$ cat config.mk
export PLATFORM = ihp-sg13g2
export DESIGN_NAME = fb_access_arbiter
export DESIGN_NICKNAME = d
export VERILOG_FILES = /design/src/rtl/fb_pkg.sv /design/src/rtl/fb_access_arbiter_fifo.sv /design/src/rtl/fb_access_arbiter.sv
export SDC_FILE = /design/constraint.sdc
export NUM_CORES = 1
export LEC_CHECK = 0
export ABC_AREA = 1
export ABC_CLOCK_PERIOD_IN_PS = 2200
export BUFFER_PORTS_ARGS = -buffer_cell sg13g2_buf_2
export CAP_MARGIN = 20
export CELL_PAD_IN_SITES_DETAIL_PLACEMENT = 1
export CELL_PAD_IN_SITES_GLOBAL_PLACEMENT = 1
export CORE_MARGIN = 35
export CORE_UTILIZATION = 45
export CTS_BUF_LIST = sg13g2_buf_4
export DETAILED_ROUTE_END_ITERATION = 10
export PLACE_DENSITY_LB_ADDON = 0.1
export SYNTH_ARGS = -nofsm -noshare
export SYNTH_HDL_FRONTEND = slang
export SYNTH_SLANG_ARGS = --single-unit
$ cat constraint.sdc
create_clock -name clk -period 2.2 [get_ports clk]
set_input_delay 0.22 -clock clk [delete_from_list [all_inputs] [get_ports clk]]
set_output_delay 0.22 -clock clk [all_outputs]
set_load 0.02 [all_outputs]
$ cat src/rtl/fb_pkg.sv
// ---------------------------------------------------------------------------
// fb_pkg
// Shared definitions for the frame buffer access path: bus widths, default
// raster geometry and arbitration limit, the pixel tag carried from the
// buffer read to the palette stage, and a wrapping address increment.
// ---------------------------------------------------------------------------
package fb_pkg;

    localparam int FB_ADDR_W   = 13;
    localparam int FB_COLOUR_W = 2;

    localparam int DEF_H_PIXELS      = 128;
    localparam int DEF_V_LINES       = 64;
    localparam int DEF_HOST_MAX_WAIT = 4;

    // One scanout pixel as it travels from the buffer to the palette.
    typedef struct packed {
        logic [FB_COLOUR_W-1:0] colour;
        logic                   sof;
        logic                   eol;
    } px_tag_t;

    localparam int PX_TAG_W = $bits(px_tag_t);

    // Increment that returns to zero after reaching 'last'.
    function automatic logic [FB_ADDR_W-1:0] wrap_inc(
        input logic [FB_ADDR_W-1:0] value,
        input logic [FB_ADDR_W-1:0] last
    );
        return (value == last) ? '0 : value + 1'b1;
    endfunction

endpackage

$ cat src/rtl/fb_access_arbiter_fifo.sv
// ---------------------------------------------------------------------------
// fb_skid_fifo
// Two-entry FIFO of pixel tags between the frame buffer read port and the
// palette stage. Push and pop may happen in the same cycle. The head is
// exposed as a valid/ready stream and reads as zero while empty.
//
// Ports
//   clk, rst    clock, asynchronous active-high reset (empties the FIFO)
//   push        write push_data this cycle (caller guarantees room)
//   push_data   packed px_tag_t
//   head_valid  FIFO not empty
//   head_ready  consumer takes the head this cycle when head_valid
//   head_data   packed px_tag_t at the head, zero when empty
//   count       current occupancy, 0..2
// ---------------------------------------------------------------------------
module fb_skid_fifo
    import fb_pkg::*;
(
    input  logic                clk,
    input  logic                rst,
    input  logic                push,
    input  logic [PX_TAG_W-1:0] push_data,
    output logic                head_valid,
    input  logic                head_ready,
    output logic [PX_TAG_W-1:0] head_data,
    output logic [1:0]          count
);

    logic [PX_TAG_W-1:0] mem_q [2];
    logic [PX_TAG_W-1:0] mem_d [2];
    logic                wr_ptr_q, wr_ptr_d;
    logic                rd_ptr_q, rd_ptr_d;
    logic [1:0]          count_q, count_d;
    logic                pop;

    assign head_valid = (count_q != 2'd0);
    assign pop        = head_valid && head_ready;
    assign head_data  = head_valid ? mem_q[rd_ptr_q] : '0;
    assign count      = count_q;

    always_comb begin
        // NOTE: every signal assigned here gets a default first so no path leaves it unassigned (no latch).
        mem_d    = mem_q;
        wr_ptr_d = wr_ptr_q;
        rd_ptr_d = rd_ptr_q;
        count_d  = count_q;

        if (push) begin
            mem_d[wr_ptr_q] = push_data;
            wr_ptr_d        = ~wr_ptr_q;
        end
        if (pop) begin
            rd_ptr_d = ~rd_ptr_q;
        end

        case ({push, pop})
            2'b10:   count_d = count_q + 2'd1;
            2'b01:   count_d = count_q - 2'd1;
            default: count_d = count_q;
        endcase
    end

    // NOTE: state registers use non-blocking assignments so every flop samples pre-edge values.
    always_ff @(posedge clk or posedge rst) begin
        if (rst) begin
            wr_ptr_q <= 1'b0;
            rd_ptr_q <= 1'b0;
            count_q  <= 2'd0;
        end else begin
            wr_ptr_q <= wr_ptr_d;
            rd_ptr_q <= rd_ptr_d;
            count_q  <= count_d;
        end
    end

    // NOTE: entry storage is not reset; it is only observable through head_data, which is masked while empty.
    always_ff @(posedge clk) begin
        mem_q <= mem_d;
    end

endmodule

$ cat src/rtl/fb_access_arbiter.sv
// ---------------------------------------------------------------------------
// fb_access_arbiter
// Shares the single-port frame buffer between host pixel writes and raster
// scanout reads. Each cycle at most one access is granted. Scanout reads are
// credit limited so the two-entry skid FIFO can never overflow; a host write
// that keeps losing to scanout is forced through after HOST_MAX_WAIT cycles.
//
// Ports
//   clk, rst     clock, asynchronous active-high reset
//   wr_req       host write request, wr_addr/wr_colour held until wr_ack
//   wr_addr      host pixel address
//   wr_colour    host pixel colour
//   wr_ack       host write accepted this cycle (also for out-of-range addresses)
//   scan_en      allow new scanout reads
//   fb_addr      buffer write address (zero unless a host write is granted)
//   fb_colour    buffer write data    (zero unless a host write is granted)
//   fb_ie_n      buffer write strobe, active low
//   fb_rd_addr   buffer read address (current scan address)
//   fb_oe        buffer read enable
//   fb_rd_data   buffer read data, valid the cycle after fb_oe
//   px_valid     pixel stream valid
//   px_ready     pixel stream ready
//   px_colour    pixel colour
//   px_sof       pixel is address 0
//   px_eol       pixel is the last of its line
//   frame_done   one-cycle pulse after the last pixel of a frame is handed off
// ---------------------------------------------------------------------------
module fb_access_arbiter
    import fb_pkg::*;
#(
    parameter int H_PIXELS      = DEF_H_PIXELS,
    parameter int V_LINES       = DEF_V_LINES,
    parameter int HOST_MAX_WAIT = DEF_HOST_MAX_WAIT
) (
    input  logic                   clk,
    input  logic                   rst,
    input  logic                   wr_req,
    input  logic [FB_ADDR_W-1:0]   wr_addr,
    input  logic [FB_COLOUR_W-1:0] wr_colour,
    output logic                   wr_ack,
    input  logic                   scan_en,
    output logic [FB_ADDR_W-1:0]   fb_addr,
    output logic [FB_COLOUR_W-1:0] fb_colour,
    output logic                   fb_ie_n,
    output logic [FB_ADDR_W-1:0]   fb_rd_addr,
    output logic                   fb_oe,
    input  logic [FB_COLOUR_W-1:0] fb_rd_data,
    output logic                   px_valid,
    input  logic                   px_ready,
    output logic [FB_COLOUR_W-1:0] px_colour,
    output logic                   px_sof,
    output logic                   px_eol,
    output logic                   frame_done
);

    localparam int                   FB_SIZE     = H_PIXELS * V_LINES;
    localparam logic [FB_ADDR_W:0]   FB_SIZE_EXT = (FB_ADDR_W + 1)'(FB_SIZE);
    localparam logic [FB_ADDR_W-1:0] LAST_ADDR   = FB_ADDR_W'(FB_SIZE - 1);
    localparam logic [FB_ADDR_W-1:0] LAST_COL    = FB_ADDR_W'(H_PIXELS - 1);
    localparam int                   WAIT_W      = $clog2(HOST_MAX_WAIT + 1);
    localparam logic [WAIT_W-1:0]    WAIT_MAX    = WAIT_W'(HOST_MAX_WAIT);

    // Scan position: linear address plus column so eol needs no divider.
    logic [FB_ADDR_W-1:0] scan_addr_q, scan_addr_d;
    logic [FB_ADDR_W-1:0] scan_col_q,  scan_col_d;
    logic [WAIT_W-1:0]    wait_cnt_q,  wait_cnt_d;
    // Read issued last cycle whose data arrives on fb_rd_data now.
    logic                 inflight_q,     inflight_d;
    logic                 inflight_sof_q, inflight_sof_d;
    logic                 inflight_eol_q, inflight_eol_d;
    // Address of the next pixel to be handed off, used to spot end of frame.
    logic [FB_ADDR_W-1:0] out_addr_q, out_addr_d;
    logic                 frame_done_q, frame_done_d;

    logic                 scan_cand, host_cand;
    logic                 scan_grant, host_grant;
    logic [2:0]           in_use;
    logic [1:0]           fifo_count;
    logic                 px_pop;
    px_tag_t              push_tag, head_tag;
    logic [PX_TAG_W-1:0]  head_bits;

    // ---------------- arbitration ----------------
    always_comb begin
        px_pop = px_valid && px_ready;
        // Entries still claimed after this cycle's handoff; counting the pop
        // lets scanout sustain one read per cycle while the palette keeps up.
        in_use = 3'(fifo_count) + 3'(inflight_q) - 3'(px_pop);
        // Grants are masked during reset because the access outputs are
        // combinational from the request inputs.
        scan_cand  = !rst && scan_en && (in_use < 3'd2);
        host_cand  = !rst && wr_req;
        host_grant = host_cand && (!scan_cand || (wait_cnt_q >= WAIT_MAX));
        scan_grant = scan_cand && !host_grant;
    end

    // ---------------- buffer access outputs ----------------
    always_comb begin
        wr_ack     = host_grant;
        fb_addr    = host_grant ? wr_addr   : '0;
        fb_colour  = host_grant ? wr_colour : '0;
        // Out-of-range writes are acknowledged and silently dropped.
        fb_ie_n    = !(host_grant && ({1'b0, wr_addr} < FB_SIZE_EXT));
        fb_oe      = scan_grant;
        fb_rd_addr = scan_addr_q;
    end

    // ---------------- next state ----------------
    always_comb begin
        scan_addr_d    = scan_addr_q;
        scan_col_d     = scan_col_q;
        wait_cnt_d     = wait_cnt_q;
        inflight_d     = scan_grant;
        inflight_sof_d = inflight_sof_q;
        inflight_eol_d = inflight_eol_q;
        out_addr_d     = out_addr_q;
        frame_done_d   = 1'b0;

        if (host_grant) begin
            wait_cnt_d = '0;
        end else if (wr_req && (wait_cnt_q != WAIT_MAX)) begin
            wait_cnt_d = wait_cnt_q + 1'b1;
        end

        if (scan_grant) begin
            inflight_sof_d = (scan_addr_q == '0);
            inflight_eol_d = (scan_col_q == LAST_COL);
            scan_addr_d    = wrap_inc(scan_addr_q, LAST_ADDR);
            scan_col_d     = wrap_inc(scan_col_q, LAST_COL);
        end

        if (px_pop) begin
            out_addr_d   = wrap_inc(out_addr_q, LAST_ADDR);
            frame_done_d = (out_addr_q == LAST_ADDR);
        end
    end

    always_ff @(posedge clk or posedge rst) begin
        if (rst) begin
            scan_addr_q    <= '0;
            scan_col_q     <= '0;
            wait_cnt_q     <= '0;
            inflight_q     <= 1'b0;
            inflight_sof_q <= 1'b0;
            inflight_eol_q <= 1'b0;
            out_addr_q     <= '0;
            frame_done_q   <= 1'b0;
        end else begin
            scan_addr_q    <= scan_addr_d;
            scan_col_q     <= scan_col_d;
            wait_cnt_q     <= wait_cnt_d;
            inflight_q     <= inflight_d;
            inflight_sof_q <= inflight_sof_d;
            inflight_eol_q <= inflight_eol_d;
            out_addr_q     <= out_addr_d;
            frame_done_q   <= frame_done_d;
        end
    end

    // ---------------- pixel path ----------------
    always_comb begin
        push_tag.colour = fb_rd_data;
        push_tag.sof    = inflight_sof_q;
        push_tag.eol    = inflight_eol_q;
        head_tag        = px_tag_t'(head_bits);
    end

    fb_skid_fifo u_fifo (
        .clk        (clk),
        .rst        (rst),
        .push       (inflight_q),
        .push_data  (push_tag),
        .head_valid (px_valid),
        .head_ready (px_ready),
        .head_data  (head_bits),
        .count      (fifo_count)
    );

    assign px_colour  = head_tag.colour;
    assign px_sof     = head_tag.sof;
    assign px_eol     = head_tag.eol;
    assign frame_done = frame_done_q;

endmodule

## Yosys cells after proc, flatten, opt, wreduce, memory -nomap -nowiden

Index checks and enable logic that the tools add are counted.

- Bits in registers: 58
- Latch bits: 0
- RAM bits: 0
- Memory bits (read-only): 0
- Input bits: 22
- Output and inout bits: 37
- Logic and storage cells: 68
- Memories kept: 0

- $add $sub $neg: 8
- Multiply operators: 0
- Div/mod/pow operators: 0
- Magnitude comparators: 5
- Equal/unequal tests: 6
- Shift-type cells: 0
- Mux-type cells: 16
- Bitwise gates (word level): 4
- Reduce and logical (&&, ||, !) cells: 16

Operators by type and width:

| cell | number |
|---|---|
| two-way mux 13 bit | 4 |
| adder 13 x 1 -> 13 bit (second input constant) | 3 |
| == test 13 bit (second input constant) | 2 |
| two-way mux 4 bit | 5 |
| == test 13 x 7 -> 1 bit (second input constant) | 1 |
| zero test 13 bit | 1 |
| bitwise mux 8 bit | 1 |
| logical AND 1 bit | 8 |
| two-way mux 3 bit | 2 |
| nonzero test 2 bit | 3 |
| demux 4 bit (select 1 bit) | 1 |
| >= comparator 2 bit (second input constant) | 2 |
| NOT 1 -> 2 bit | 2 |
| case mux 2 bit (2 select lines) | 1 |
| adder 2 x 1 -> 3 bit | 1 |
| adder 3 x 1 -> 3 bit (second input constant) | 1 |
| >= comparator 3 bit (second input constant) | 1 |
| zero test 1 bit | 3 |
| less-than comparator 3 x 2 -> 1 bit (second input constant) | 1 |
| != test 3 bit (second input constant) | 1 |
| subtractor 3 x 1 -> 3 bit | 1 |
| adder 2 x 1 -> 2 bit (second input constant) | 1 |
| == test 2 x 1 -> 1 bit (second input constant) | 1 |
| == test 2 bit (second input constant) | 1 |
| 6 further kinds | 7 |

## Depth between registers and ports, before layout

- Depth in word-level cells: 10
- Mapped depth: 11
- Depth with buffers taken out: 11

## Modules after synthesis

From an unflattened synthesis, not the netlist that was laid out.

- Cell total of the unflattened synthesis: 294
- Area, all modules: 5040.4 sq um

Modules (own cells, without submodules):

| module | times used | cells each | area each (sq um) | sequential area each (sq um) |
|---|---|---|---|---|
| fb_access_arbiter | 1 | 225 | 3957.2 | 2253.5 |
| fb_skid_fifo | 1 | 69 | 1083.2 | 587.9 |

## Worst setup path before layout

Ideal clock, no wire load.

- Path type: in2out
- From: input rst
- To: output fb_addr[10]
- Arrival time: 1828 ps
- Data required time: 1980 ps
- Setup slack: 152 ps
- Cell stages on the path: 9
- Buffers on the path: 1
- Cell sequence: inv_1 > nand2_1 > nor2_1 > nand2_1 > o21ai_1 > nor2_1 > inv_2 > buf_2 > nor2b_1

- Longest elaborated chain between the ends: 7
- Elaborated cells on any way between the ends: 8
- Those cells by class: mux (1); reduce/logical (7)

RTL lines:

| item | line | text |
|---|---|---|
| start, declared | fb_access_arbiter.sv:36 | `input logic rst,` |
| zero test 1 bit (no line) (*) | - |  |
| logical AND 1 bit (2 in series) | fb_access_arbiter.sv:91 | `scan_cand = !rst && scan_en && (in_use < 3'd2);` |
| zero test 1 bit | fb_access_arbiter.sv:93 | `host_grant = host_cand && (!scan_cand \|\| (wait_cnt_q >= WAIT_MAX));` |
| logical OR 1 bit | fb_access_arbiter.sv:93 |  |
| logical AND 1 bit (*) | fb_access_arbiter.sv:93 |  |
| via wr_ack | fb_access_arbiter.sv:40 | `output logic wr_ack,` |
| two-way mux 13 bit (*) | fb_access_arbiter.sv:100 | `fb_addr = host_grant ? wr_addr : '0;` |
| end, declared | fb_access_arbiter.sv:42 | `output logic [FB_ADDR_W-1:0] fb_addr,` |

The timed path passes the listed nets; every way through them passes the cells marked *.

## Worst setup path after layout

- From: register u_fifo.count_q[0], in the netlist u_fifo.count[0]
- To: output fb_addr[4]

- Longest elaborated chain between the ends: 9
- Elaborated cells on any way between the ends: 10
- Those cells by class: add/sub (2); order compare (1); mux (1); reduce/logical (6)

RTL lines:

| item | line | text |
|---|---|---|
| start, declared | fb_access_arbiter_fifo.sv:33 | `logic [1:0] count_q, count_d;` |
| start signal, assigned | fb_access_arbiter_fifo.sv:72 | `count_q <= count_d;` |
| parallel branches: the longest is 2 deep, another holds adder 2 x 1 -> 3 bit | - |  |
| subtractor 3 x 1 -> 3 bit (*) | fb_access_arbiter.sv:88 | `in_use = 3'(fifo_count) + 3'(inflight_q) - 3'(px_pop);` |
| less-than comparator 3 x 2 -> 1 bit (*) | fb_access_arbiter.sv:91 |  |
| logical AND 1 bit (*) | fb_access_arbiter.sv:91 |  |
| zero test 1 bit (*) | fb_access_arbiter.sv:93 |  |
| logical OR 1 bit (*) | fb_access_arbiter.sv:93 |  |
| logical AND 1 bit (*) | fb_access_arbiter.sv:93 |  |
| two-way mux 13 bit (*) | fb_access_arbiter.sv:100 |  |

Every way passes the cells marked *.

==> run_results.csv <==
group,metric,value,unit
critical_path,slowest_delay,0.20,ns
critical_path,criticalPathCategory,"flop to output port",
global_routing,globalRouteOverflowTotal,0,
timing,rsz0062_at_grt,"no",
layout,n_antenna_cell,0,
clock_network,tritoncts,"done",
global_routing,grt_pass1_wl,14200,µm
die,starting_density_of_the_core,47.6,%
synth,synth.distinct_cells,22,
clock_network,worstSkewPairLatency,0.28,ns
layout,final_cell_count_no_fill,378,
critical_path,worst-endpoint-required,1.98,ns
timing,tightestPinTransition,0.288,ns
clock_network,numCtsBuffers,17,
status,result_of_the_run,"finished, violations left",
synth,yosysWarnings,1,
timing,timing.clock.skew,0.00406,ns
timing,relSlewSlack,88.5,%
timing,setup_viol_count_final,0,
run,timing.max_cap.violations,0,
detailed_routing,routed_via_density,5.25,
critical_path,critical_path.max_fanout,8,
synth,synthTopCellsByArea,"sg13g2_dfrbpq_1, sg13g2_xnor2_1, sg13g2_nand2_1, sg13g2_nor2b_1, sg13g2_inv_1",
synth,syn_inst,280,
global_routing,antenna_violations_before_repair,0,
critical_path,critical_path.top_delay_family,"simple AND/OR/NAND/NOR gates",
layout,drive_gt1_share,21.7,%
die,num_ports,59,
timing,finalHoldViolCount,0,
detailed_routing,antenna_violating_nets_left,0,
synth,synth_area_per_cell,17.3,µm²
die,die-width,174,µm
timing,hold_slack,0.133,ns
die,site_rows,26,
timing,timing_max_transition_violations_final,0,
pwr,leakage_power_of_the_design,268,nW
timing,final.min_clock_period,1.66,ns
timing,period_share,75.6,%
die,well_tap_count,0,
timing,setup_tns,0,ns
clock_network,htree_levels,4,
clock_network,post-cts-setup-buffer-count,0,
placed_design,buffers_added_on_ports,58,
critical_path,path_common_cell,"sg13g2_nand2_1",
timing,drv_fanout,1,
global_routing,grt_pass1_vias,2174,
detailed_routing,routed-via-count,1985,
critical_path,critical_path.n_buffers_inverters,4,
placed_design,dp_cells,355,
synth,synthMostInstantiatedCell,"sg13g2_dfrbpq_1",
placed_design,place_congestion,0.480,
detailed_routing,detailedRoute.firstPassIterationCount,4,
global_routing,groute.usage.overall,4.24,%
global_routing,grt_start_max_net_pins,17,
critical_path,crit_path_start_kind,"flop",
synth,syn_area,0.00483,mm²
clock_network,cts_hold_buffers,0,
critical_path,critical_path_arrival,1.44,ns
synth,synth-main-ff-cell,"sg13g2_dfrbpq_1",
synth,ys_seq_elements,58,
synth,netlist.area_leader.share,58.8,%
placed_design,place_hpwl,7550,µm
clock_network,clock-sinks,58,
critical_path,slowest_stage,"sg13g2_dfrbpq_1",
synth,yosys-top-cells-count,"sg13g2_dfrbpq_1, sg13g2_nand2_1, sg13g2_inv_1",
detailed_routing,wl_per_cell,24.2,µm
critical_path,timing.critical_path.to_type,"output port",
die,die_area,0.0301,mm²
synth,synth_seq_area_share,58.8,%
detailed_routing,first_iter_violations,60,
worst_hold_path,hold_path.class,"input port to flop",
clock_network,cts_resized,0,
pwr,cellPowerDensity,528,mW/mm²
clock_network,cts_root_buf,"sg13g2_buf_4",
detailed_routing,finalWirelength,9130,µm
clock_network,ctsLongestPathBuffers,2,
die,die_h,174,µm
critical_path,path_cells,"inv_1 -> nand3_1 -> nand2_1 -> nand2_1 -> nand2_1 -> o21ai_1 -> nor2_1 -> inv_2 -> buf_1 -> nor2b_1 -> buf_2",
die,coreArea,0.0101,mm²
clock_network,clkSlewWorstSetupHoldPaths,0.04,ns
pwr,ir_drop,4.54,mV
timing,clock.fmax,0.602,GHz
synth,synth_top_area_cell,"sg13g2_dfrbpq_1",
status,violated_checks,"fanout limit",
layout,area_growth,19.1,%
layout,layout.nets,396,
detailed_routing,drc,0,
-- path summary, 6_finish.rpt --
path / slack, ns / endpoint / startpoint / depth (start not counted)
max: 0.54 / fb_addr[4] / u_fifo.count[0] / 11
min: 0.13 / u_fifo.mem_q[3] / fb_rd_data[1] / 3
max reg2reg: 0.86 / scan_col_q[8] / u_fifo.count[0] / 10
min reg2reg: 0.28 / scan_col_q[3] / scan_col_q[3] / 1
max in group asynchronous: 1.36 / scan_col_q[3] / rst / 5
min in group asynchronous: 0.27 / inflight_q / rst / 2
-- layout make-up --
| class | count | area (µm²) |
|---|---|---|
| Clock buffer | 17 | 247 |
| Tie cell | 8 | 58.1 |
| Multi-Input combinational cell | 180 | 1740 |
| Fill cell | 672 | 4390 |
| Inverter | 37 | 205 |
| Sequential cell | 58 | 2840 |
| Clock inverter | 6 | 32.7 |
| Timing Repair Buffer | 72 | 628 |
-- flip-flops by register name (all words and copies together), names as in the netlist --
register         count
frame_done           1
scan_col_q          13
u_fifo.rd_ptr_q      1
out_addr_q          13
u_fifo.count         2
inflight_eol_q       1
inflight_sof_q       1
u_fifo.mem_q         8
fb_rd_addr          13
u_fifo.wr_ptr_q      1
inflight_q           1
wait_cnt_q           3
-- worst min-delay path, stage by stage --
cell and delay (ns):
sg13g2_buf_2 0.06, sg13g2_inv_1 0.04, sg13g2_o21ai_1 0.06
-- report_power, final --
part	internal [mW]	switching, mW	total (mW)
sequential	1.78	0.131	1.92
clock	0.288	0.253	0.542
combinational	0.245	0.336	0.580
-- layer usage --
| layer | up-vias | wire [µm] | track usage (%) |
|---|---|---|---|
| Metal5 | - | 0 | 0 |
| Metal4 | 0 | 13 | 0 |
| Metal2 | 858 | 5910 | 11.6 |
| Metal3 | 6 | 3210 | 5.94 |
| Metal1 | 1121 | - | - |
-- cell families after synthesis --
group           after synthesis  share of synthesized area, %
xor+xnor                     30                          9.01
simple gates                115                          20.4
compound gates               35                          6.68
buf+inv                      41                          4.96
other cells                   1                         0.150
flops                        58                          58.8
-- stage by stage --
step	setup slack (ns)	utilization (%)	area, µm²	total power [mW]
final	0.538	56.7	5760	3.04
after global routing	0.331	56.7	5760	3.20
after CTS	0.509	56.7	5760	3.08
after detailed placement	0.708	54.0	5480	2.53
after global placement	0.751	54.0	5480	2.51
after floorplan	0.152	-	4880	2.30
-- cell usage in the layout, fill, tap and decap left out --
master	netlist	final
sg13g2_xor2_1	8	8
sg13g2_buf_4	0	17
sg13g2_inv_1	35	41
sg13g2_tiehi	1	8
sg13g2_nor4_1	2	2
sg13g2_nand3_1	12	12
sg13g2_nor3_1	10	10
sg13g2_dfrbpq_1	58	58
sg13g2_nand2b_1	4	4
sg13g2_nor2_2	2	2
sg13g2_and3_1	1	1
sg13g2_nand2_1	36	36
sg13g2_inv_2	2	2
sg13g2_buf_2	3	58
sg13g2_buf_1	1	14
sg13g2_nor2_1	15	15
sg13g2_nor3_2	2	2
sg13g2_nor2b_1	26	26
sg13g2_nand4_1	5	5
sg13g2_a21oi_1	16	16
sg13g2_xnor2_1	22	22
sg13g2_a21oi_2	1	1
sg13g2_o21ai_1	18	18
Power figures use the tool's default switching activity.
